### src/rtl/state_seq_decoder.sv
// Receive-side decoder for the five-state encoder's 3-bit state code stream.
// Classifies code transitions, recovers the input bit and tracks lock/errors.
module state_seq_decoder #(
  parameter int LOCK_N = 3,
  parameter int CNT_W  = 8
) (
  input  logic             clk,
  input  logic             reset,
  input  logic [2:0]       sin,
  output logic             a_out,
  output logic             a_valid,
  output logic             err,
  output logic             locked,
  output logic [CNT_W-1:0] err_cnt,
  output logic [7:0]       bits
);

  // state  | meaning
  // HUNT   | counting consecutive legal transitions toward lock
  // LOCKED | stream trusted; recover bits, flag illegal transitions
  typedef enum logic {
    HUNT   = 1'b0,
    LOCKED = 1'b1
  } state_t;

  localparam logic [3:0]       LOCK_N_C = 4'(LOCK_N);
  localparam logic [CNT_W-1:0] CNT_ONE  = CNT_W'(1);

  state_t           state, state_nxt;
  logic [2:0]       prev;
  logic             prev_v;
  logic [3:0]       run_cnt, run_cnt_nxt;
  logic             a_out_nxt, a_valid_nxt, err_nxt;
  logic [CNT_W-1:0] err_cnt_nxt;
  logic [7:0]       bits_nxt;

  logic             legal, info, a_bit;

  always_comb begin
    legal = 1'b0;
    info  = 1'b0;
    a_bit = 1'b0;
    case ({prev, sin})
      {3'd2, 3'd4}, {3'd6, 3'd5}, {3'd7, 3'd6}: legal = 1'b1;
      {3'd4, 3'd7}, {3'd5, 3'd4}: begin
        legal = 1'b1;
        info  = 1'b1;
        a_bit = 1'b1;
      end
      {3'd4, 3'd6}, {3'd5, 3'd2}: begin
        legal = 1'b1;
        info  = 1'b1;
      end
      default: ;
    endcase
  end

  always_comb begin
    state_nxt   = state;
    run_cnt_nxt = run_cnt;
    a_out_nxt   = a_out;
    a_valid_nxt = 1'b0;
    err_nxt     = 1'b0;
    err_cnt_nxt = err_cnt;
    bits_nxt    = bits;
    // No classification until a previous sample exists.
    if (prev_v) begin
      case (state)
        HUNT: begin
          if (!legal) begin
            run_cnt_nxt = 4'd0;
          end else if (run_cnt + 4'd1 == LOCK_N_C) begin
            state_nxt   = LOCKED;
            run_cnt_nxt = 4'd0;
          end else begin
            run_cnt_nxt = run_cnt + 4'd1;
          end
        end
        LOCKED: begin
          if (!legal) begin
            state_nxt   = HUNT;
            run_cnt_nxt = 4'd0;
            err_nxt     = 1'b1;
            if (err_cnt != '1) err_cnt_nxt = err_cnt + CNT_ONE;
          end else if (info) begin
            a_valid_nxt = 1'b1;
            a_out_nxt   = a_bit;
            bits_nxt    = {bits[6:0], a_bit};
          end
        end
        default: state_nxt = HUNT;
      endcase
    end
  end

  always_ff @(posedge clk or negedge reset) begin
    if (!reset) begin
      state   <= HUNT;
      prev    <= 3'd0;
      prev_v  <= 1'b0;
      run_cnt <= 4'd0;
      a_out   <= 1'b0;
      a_valid <= 1'b0;
      err     <= 1'b0;
      err_cnt <= '0;
      bits    <= 8'd0;
    end else begin
      state   <= state_nxt;
      prev    <= sin;
      prev_v  <= 1'b1;
      run_cnt <= run_cnt_nxt;
      a_out   <= a_out_nxt;
      a_valid <= a_valid_nxt;
      err     <= err_nxt;
      err_cnt <= err_cnt_nxt;
      bits    <= bits_nxt;
    end
  end

  assign locked = (state == LOCKED);

endmodule

### config.mk
export PLATFORM = ihp-sg13g2
export DESIGN_NAME = state_seq_decoder
export DESIGN_NICKNAME = d
export VERILOG_FILES = /design/src/rtl/state_seq_decoder.sv
export SDC_FILE = /design/constraint.sdc
export NUM_CORES = 1
export LEC_CHECK = 0
export CAP_MARGIN = 15
export CORE_MARGIN = 22
export CORE_UTILIZATION = 35
export CTS_BUF_LIST = sg13g2_buf_4
export DETAILED_ROUTE_END_ITERATION = 16
export DONT_BUFFER_PORTS = 1
export SKIP_CTS_REPAIR_TIMING = 1
export SKIP_LAST_GASP = 1
export SLEW_MARGIN = 10
export SYNTH_ARGS = -nofsm -noshare
export SYNTH_HDL_FRONTEND = slang
export SYNTH_SLANG_ARGS = --single-unit
export TNS_END_PERCENT = 5
### constraint.sdc
create_clock -name clk -period 1 [get_ports clk]
set_input_delay 0.2 -clock clk [delete_from_list [all_inputs] [get_ports clk]]
set_output_delay 0.2 -clock clk [all_outputs]
set_load 0.01 [all_outputs]
==> results of run 1 <==
[placed cells by master, fill, tap and decap left out, types with 3 or more instances in the layout]
cell type and n:
nand3_1 9, nand2_1 8, o21ai_1 6, xor2_1 3, buf_1 25, inv_1 11
nor2b_1 4, nor2_1 5, dfrbpq_1 25, nand4_1 5, a21oi_1 3, buf_4 6
xnor2_1 4, nand2b_1 5, mux2_1 11, a22oi_1 4, nor4_1 3, nor3_1 3
[layer usage]
metal	track usage, %	vias up
Metal5	0	-
Metal3	5.90	19
Metal2	8.50	431
Metal4	0	0
Metal1	-	526
[power by group through the flow]
stage                     registers, µW  clock network, µW  logic [µW]
after floorplan                    1590                  0        54.4
after global placement             1550                  0         134
after detailed placement           1560                  0         139
after CTS                          1540                423         139
after global routing               1540                453         157
final                              1540                406         142
[Yosys cell counts, types with 2 or more instances]
library cell	number
inv_1	10
a22oi_1	4
nor2b_1	5
nor2_1	5
nor4_1	3
a21oi_1	4
o21ai_1	6
nand2_1	8
nand2b_1	5
nand4_1	5
xor2_1	3
nor3_1	3
xnor2_1	4
nand3_1	9
dfrbpq_1	27
nand3b_1	2
mux2_1	11
[path summary, 6_finish.rpt]
| kind | to | slack, ns | cells after the start |
|---|---|---|---|
| min in group asynchronous | run_cnt[3]$_DFFE_PN0P_ | 0.10 | 0 |
| worst max-delay path | err_cnt[2]$_DFFE_PN0P_ | -0.1 | 7 |
| worst max register to register | err_cnt[2]$_DFFE_PN0P_ | -0.1 | 7 |
| worst min register to register | run_cnt[3]$_DFFE_PN0P_ | 0.35 | 2 |
| max in group asynchronous | bits[7]$_DFFE_PN0P_ | 0.87 | 0 |
| worst min-delay path | prev[0]$_DFF_PN0_ | 0.03 | 0 |
[layout make-up]
type,instances,area [µm²],area share [%]
tie cells,1,7.26,0.274
inverters,10,54.4,2.05
repair buffers,29,238,8.97
flip-flops and latches,27,1330,50.0
clock inverters,1,5.44,0.205
clock buffers,5,72.6,2.74
multi-input cells,85,947,35.7
[metrics by stage]
stage	hold WS, ns	instance area (µm²)
global route	0.0117	2650
CTS	0.0238	2610
finish	0.0296	2650
global placement	0.234	2530
floorplan	0.232	2350
detailed placement	0.234	2530
[registers in the layout, summed over array words and instances (netlist names)]
name	flops
a_valid	1
bits	8
err	1
err_cnt	8
locked	1
prev	3
prev_v	1
run_cnt	4
[worst register-to-register path, stage by stage, from the launching register on]
cell	delay [ns]
dfrbpq_2	0.20
nor2b_2	0.09
buf_1	0.07
nand3_1	0.05
buf_4	0.11
and4_1	0.19
nand4_1	0.14
xnor2_1	0.12
[logic make-up (layout without fill, tap and decap cells)]
family                    after synthesis  after routing
AOI/OAI and AO/OA                      15             15
xor gates and xnor gates                7              7
buffers and inverters                  13             45
DFF                                    27             27
muxes                                  11             11
other                                   1              1
and+or+nand+nor                        52             52
==> flow_summary.toml, run 1 <==
[placed_design]
dp_slack_ns = -0.114
gp_congestion = 0.498
portBuffers = 0
dp_hpwl_mm = 3.07
place_inst = 149

[floorplan]
die-area_mm2 = 0.0159
die_x_um = 126
placementRows = 21
chipHeight_um = 126
core_mm2 = 0.00648
start_util_pct = 36.3
taps = 0
ioPinCount = 25

[grt]
grt_usage_pct = 3.52
antenna_found_initial = 0
grt_pass1_wl_mm = 6.24
grt_pass1_vias = 974
grt_max_degree = 28
overflow = 0

[critical_path]
worstPathCellList = "nor2b_2 > buf_1 > nand3_1 > buf_4 > and4_1 > nand4_1 > xnor2_1"
r2r_start = "prev[1]$_DFF_PN0_"
critPathLaunch = "prev[1]$_DFF_PN0_"
crit_family = "simple AND/OR/NAND/NOR gates"
worstSetupStartpointType = "register"
slowest_delay_ns = 0.20
crit_type = "register to register"
cp_slowest_cell = "dfrbpq_2"
cp_max_fo = 6
cp.arrival_ns = 1.17
required_ns = 1.08
cp-end-kind = "register"
crit_buf_inv = 2

[pwr]
p_leak_uw = 0.252
peakVddDrop_mv = 4.94
clkPwrFrac_pct = 19.5
p_sw_uw = 324
p_int_uw = 1760
pwr-share-seq_pct = 73.7
comb_power_share_pct = 6.8
power_uw = 2090
swShare_pct = 15.5
cellPowerDensity_mw_per_mm2 = 788

[finish]
fill_cells = 392
n_antenna_cell = 0
layout-drive-gt1-share_pct = 10.1
stdcell_count = 158
fin_nets = 164
fin_util_pct = 40.9
syn2layout_area_growth_pct = 12.6

[hold_path]
min-delay-start = "sin[0]"
hold_path_class = "input port to register"

[sta]
grt_setup_unrepaired = "yes"
worst_pin_slew_ns = 0.177
drv_slew = 0
hold_viol = 0
fin_ws_ns = -0.0961
finalCritPeriodShare_pct = 110
final.setup.tns_ns = -0.448
min_period_ns = 1.10
clock_skew_ns = 0.00230
drv_fanout = 0
max_clock_freq_mhz = 912
slew_headroom_pct = 92.9
setup_viol = 10

[yosys]
netlist_area_mm2 = 0.00235
synth_comb_area_leader = "simple AND/OR/NAND/NOR gates"
synth-xor-area-share_pct = 4.32
ys_seq_area_share_pct = 56.2
synthCells = 126
ys_seq_elements = 27
synthTopCellsByArea = "dfrbpq_1 (56%), mux2_1 (8.5%), nand3_1 (3.5%)"
synth_fp_nets = 131
postSynthAreaPerCell_um2 = 18.7
synthDistinctLibCells = 29
synth_top_cell_by_area = "dfrbpq_1"
yosysWarnings = 1
synth-simple-area-share_pct = 20.7
synth_compound_area_share_pct = 6.32
synth_top_flop_cell = "dfrbpq_1"
synth_mux_area_share_pct = 8.48
yosysTopAreaCellShare_pct = 56.2

[detailed_routing]
viasPerCell = 6.18
wl_mm = 4.02
metal4_length_um = 79
drt_iter0_markers = 54
vias = 976
dr_wl_metal3_mm = 1.84
wl_per_cell_um = 25.4
detail-route-antenna-nets = 0
wl_metal2_mm = 2.10
drc = 0
firstDrtPassIters = 4
top_layer = "Metal4"

[clock_tree]
cts-root-buf = "buf_4"
numCtsBuffers = 5
cts_max_level = 2
clk_pin_slew_ns = 0.05
clock_sinks = 27
cts_tree = "done"
cts_buffer_depth = 2
clk_latency_ns = 0.19

[flow_run]
max_cap_viol_count = 0

[outcome]
violations = "negative setup slack"
outcome = "finished, violations left"
Note: power is estimated with default switching activity, not from simulation.
==> run 2: changes to the inputs <==
CORE_UTILIZATION = 54   (was 35)
CTS_BUF_LIST = not set   (was sg13g2_buf_4)
PLACE_DENSITY = 0.76   (was not set)
==> run 2 against run 1 <==
  * Die area is 24% lower
  * Design area decreased by 1.4%
  * Cell count shrank 2.5%
  * Clock-buffer cell count stayed put
  * The flow still finishes with violations (negative setup slack)
  * Flip-flop and latch count did not move
  * Routed wire length shrank 7.2%
  * Maximum frequency up 3.1%
==> flow_summary.toml, run 2 (same netlist as run 1, synthesis figures left out) <==
[outcome]
outcome = "finished, violations left"
violations = "negative setup slack"

[clock_tree]
cts-root-buf = "buf_2"
cts_buffer_depth = 2
clk_latency_ns = 0.20
cts_tree = "done"
clock_sinks = 27
numCtsBuffers = 5
clk_pin_slew_ns = 0.08
cts_max_level = 2

[floorplan]
die_x_um = 110
start_util_pct = 55.7
chipHeight_um = 110
die-area_mm2 = 0.0121
taps = 0
core_mm2 = 0.00423
ioPinCount = 25
placementRows = 17

[sta]
grt_setup_unrepaired = "yes"
max_clock_freq_mhz = 941
drv_slew = 0
finalHoldWorstSlack_ns = 0.0885
setup_viol = 10
slew_headroom_pct = 92.1
hold_viol = 0
final.setup.tns_ns = -0.401
finalCritPeriodShare_pct = 106
worst_pin_slew_ns = 0.197
drv_fanout = 0
fin_ws_ns = -0.0630
clock_skew_ns = 0.0118
min_period_ns = 1.06

[grt]
grt_pass1_wl_mm = 6.21
grt_pass1_vias = 989
use_metal2_pct = 11.3
busiest_layer = "Metal2"
grtUsagemetal4_pct = 0
use_metal3_pct = 7.58
overflow = 0
grt_usage_pct = 4.61
grt_max_degree = 28
antenna_found_initial = 0

[finish]
multiInputGateArea_um2 = 947
layout_commonest_cell = "dfrbpq_1"
fill_cells = 213
fin_nets = 160
n_antenna_cell = 0
final_cell_mix = "dfrbpq_1 (26), buf_1 (19), inv_1 (11), mux2_1 (11), nand3_1 (9)"
fin_util_pct = 61.8
syn2layout_area_growth_pct = 11.0
layout_top_registers = "bits (8), err_cnt (8), run_cnt (4)"
layout-drive-gt1-share_pct = 9.09
fin_area_mm2 = 0.00261
regArea_mm2 = 0.00132

[detailed_routing]
drt_iter0_markers = 49
vias = 970
firstDrtPassIters = 4
detail-route-antenna-nets = 0
wl_mm = 3.73
drc = 0
wl_per_cell_um = 24.2
viasPerCell = 6.30

[critical_path]
cp_max_fo = 4
crit_buf_inv = 2
required_ns = 1.07
crit_family = "simple AND/OR/NAND/NOR gates"
worstPathCellList = "nand2b_2 > nor4_1 > a221oi_1 > buf_1 > buf_1 > and2_1 > a22oi_1"
worstSetupStartpointType = "register"
critPathMostFrequentCell = "buf_1"
cp.arrival_ns = 1.14
cp-end-kind = "register"
slowest_delay_ns = 0.23
cp_slowest_cell = "dfrbpq_1"
crit_type = "register to register"

[pwr]
peakVddDrop_mv = 6.42
power_uw = 1990
cellPowerDensity_mw_per_mm2 = 760
p_leak_uw = 0.113

[flow_run]
max_cap_viol_count = 0

[placed_design]
gp_congestion = 0.525
dp_hpwl_mm = 2.82
dpl-instance-area_mm2 = 0.00249
portBuffers = 0

[hold_path]
hold_path_class = "input port to async pin"
==> run 2: changes by cell type in the layout (fill, tap and decap cells not counted) <==
cell           change
buf_4              -6
dfrbpq_2           -1
dlygate4sd3_1      +3
buf_2              +5
buf_1              -6
dfrbpq_1           +1
==> run 2: area by class of cell <==
type                    instances  area share (%)
clock buffers                   5            1.74
clock inverters                 1           0.208
inverters                      10            2.08
multi-input cells              85            36.2
flip-flops and latches         27            50.7
tie cells                       1           0.278
repair buffers                 25            8.75
==> run 2: worst register-to-register path: stages, from the launching register on <==
cell	delay [ns]
dfrbpq_1	0.23
nand2b_2	0.08
nor4_1	0.17
a221oi_1	0.08
buf_1	0.09
buf_1	0.08
and2_1	0.11
a22oi_1	0.10
==> run 2: power breakdown <==
part,total [µW],switching [µW],internal (µW)
Clock,313,209,104
Sequential,1530,23.1,1510
Combinational,145,83.1,61.4
==> run 2: metal layers <==
metal   up-vias  routed length (µm)
Metal5        -                   0
Metal4        0                  62
Metal3       18                1610
Metal2      436                2060
Metal1      516                   -
==> run 2: final timing paths <==
kind                       cells past startpoint  slack, ns                      to                from
setup / recovery                               7      -0.06      locked$_DFFE_PN0P_   prev[0]$_DFF_PN0_
hold / removal                                 0       0.09           err$_DFF_PN0_               reset
setup reg to reg                               7      -0.06      locked$_DFFE_PN0P_   prev[0]$_DFF_PN0_
hold reg to reg                                2       0.33           err$_DFF_PN0_  locked$_DFFE_PN0P_
max in group asynchronous                      0       0.87  err_cnt[5]$_DFFE_PN0P_               reset
min in group clk                               2       0.11     bits[0]$_DFFE_PN0P_              sin[0]
==> run 2: stage by stage <==
| stage | cells | worst slack [ns] |
|---|---|---|
| 6_report | 154 | -0.0630 |
| 5_1_grt | 154 | -0.194 |
| 4_1_cts | 150 | -0.109 |
| 3_5_place_dp | 144 | -0.0880 |
| 3_3_place_gp | 144 | -0.0292 |
| 2_1_floorplan | 126 | 0.00253 |
==> run 3: changes to the inputs <==
CORE_UTILIZATION = 60   (was 54)
PLACE_DENSITY = 0.8   (was 0.76)
clock period = 1.2 ns   (was 1 ns; I/O delays follow)
==> run 3 against run 2 <==
  * The flow now finishes without violations
  * Highest routed layer unchanged
  * Non-clock buffer count fell by 15
  * Clock skew barely moved
  * Cell count fell by 9.7%
  * Power fell by 17%
  * Clock power fell by 18%
  * Via count fell by 3.7%
  * Clock-buffer cell count did not move
  * Largest cell class unchanged
  * Worst hold slack got worse by 0.037 ns
  * Worst setup slack improved by 0.16 ns
  * Sequential power fell by 17%
==> flow_summary.toml, run 3 (same netlist as run 1, synthesis figures left out) <==
[outcome]
outcome = "finished clean"

[grt]
grt_pass1_wl_mm = 5.77
grt_max_degree = 28
overflow = 0
grt_pass1_vias = 914
grt_usage_pct = 4.73
antenna_found_initial = 0

[placed_design]
gp_congestion = 0.499
dp_slack_ns = 0.0781
portBuffers = 0
dp_hpwl_mm = 2.70

[hold_path]
holdPathEnd = "prev[2]$_DFF_PN0_"
hold_path_class = "input port to register"
hold_depth = 0
min-delay-start = "sin[2]"

[detailed_routing]
wl_per_cell_um = 25.9
drt_iter0_markers = 67
detail-route-antenna-nets = 0
dr_wl_metal3_mm = 1.59
vias = 934
wl_metal2_mm = 1.98
top_layer = "Metal4"
drc = 0
metal4_length_um = 34
firstDrtPassIters = 4
viasPerCell = 6.72
wl_mm = 3.60

[pwr]
p_sw_uw = 255
swShare_pct = 15.6
peakVddDrop_mv = 3.14
pwr-share-seq_pct = 77.7
p_leak_uw = 0.0952
cellPowerDensity_mw_per_mm2 = 668
clkPwrFrac_pct = 15.7
p_int_uw = 1380
comb_power_share_pct = 6.6

[critical_path]
cp-end-kind = "register"
r2r_start = "prev[1]$_DFF_PN0_"
crit_type = "register to register"
r2r_end = "err_cnt[2]$_DFFE_PN0P_"
worstSetupStartpointType = "register"
cp_max_fo = 7
required_ns = 1.29
cp.arrival_ns = 1.19
reg2reg_depth = 7
r2r_slack_ns = 0.1

[sta]
setup_viol = 0
slew_headroom_pct = 91.2
final.setup.tns_ns = 0
max_clock_freq_mhz = 907
hold_viol = 0
finalHoldWorstSlack_ns = 0.0510
worst_pin_slew_ns = 0.221
min_period_ns = 1.10
finalCritPeriodShare_pct = 91.8
fin_ws_ns = 0.0978
clock_skew_ns = 0.0119
grt_setup_unrepaired = "no"
drv_fanout = 0
drv_slew = 0

[clock_tree]
cts_max_level = 2
cts-root-buf = "buf_2"
cts_tree = "done"
clock_sinks = 27
clk_latency_ns = 0.21
clk_pin_slew_ns = 0.08
numCtsBuffers = 5
cts_buffer_depth = 2

[floorplan]
taps = 0
chipHeight_um = 107
ioPinCount = 25
start_util_pct = 62.4
core_mm2 = 0.00377
die_x_um = 107
placementRows = 16
die-area_mm2 = 0.0114

[finish]
final_cell_mix = "dfrbpq_1 (26), inv_1 (11), mux2_1 (11)"
layout_commonest_cell = "dfrbpq_1"
fin_nets = 145
n_antenna_cell = 0
syn2layout_area_growth_pct = 4.32
layout-drive-gt1-share_pct = 8.63
layout_top_registers = "bits (8), err_cnt (8), run_cnt (4)"

[flow_run]
max_cap_viol_count = 0
[run 3: stage by stage]
stage                     cells  util (%)  instance area, µm²  total power (µW)
after floorplan             126         -                2350              1370
after global placement      133      63.5                2400              1400
after detailed placement    133      63.5                2400              1410
after CTS                   139      64.9                2450              1650
after global routing        139      65.0                2450              1690
final                       139      65.0                2450              1640
[run 3: layout make-up]
class,instances,area [µm²]
Tie cell,1,7.26
Clock inverter,1,5.44
Clock buffer,5,45.4
Fill cell,180,1320
Inverter,10,54.4
Multi-Input combinational cell,85,942
Sequential cell,27,1320
Timing Repair Buffer,10,76.2
[run 3: power by group through the flow]
stage | Clock (µW) | Combinational [µW] | Sequential, µW
after floorplan | 0 | 45.3 | 1320
after global placement | 0 | 105 | 1300
after detailed placement | 0 | 109 | 1300
after CTS | 267 | 109 | 1270
after global routing | 293 | 120 | 1270
final | 258 | 109 | 1270
[run 3: routing by layer]
| metal | up-vias | track usage (%) |
|---|---|---|
| Metal1 | 482 | - |
| Metal2 | 442 | 12.4 |
| Metal3 | 10 | 7.21 |
| Metal5 | - | 0 |
| Metal4 | 0 | 0 |
[run 3: worst max-delay path, stage by stage (launching register included)]
cell,delay [ns]
dfrbpq_2,0.23
nand2b_1,0.08
a21oi_1,0.07
a221oi_1,0.14
buf_2,0.14
buf_2,0.10
nand4_1,0.12
xnor2_1,0.11
[run 3: worst max path at each step]
stage                           start  slack [ns]                     end  depth (start not counted)
detailed placement             sin[1]        0.08  err_cnt[2]$_DFFE_PN0P_                          7
global placement               sin[0]        0.10  err_cnt[2]$_DFFE_PN0P_                          7
finish              prev[1]$_DFF_PN0_         0.1  err_cnt[2]$_DFFE_PN0P_                          7
global route        prev[0]$_DFF_PN0_       0.002  err_cnt[6]$_DFFE_PN0P_                          5
CTS                 prev[1]$_DFF_PN0_        0.06  err_cnt[2]$_DFFE_PN0P_                          7
floorplan                      sin[0]        0.18  err_cnt[6]$_DFFE_PN0P_                          6
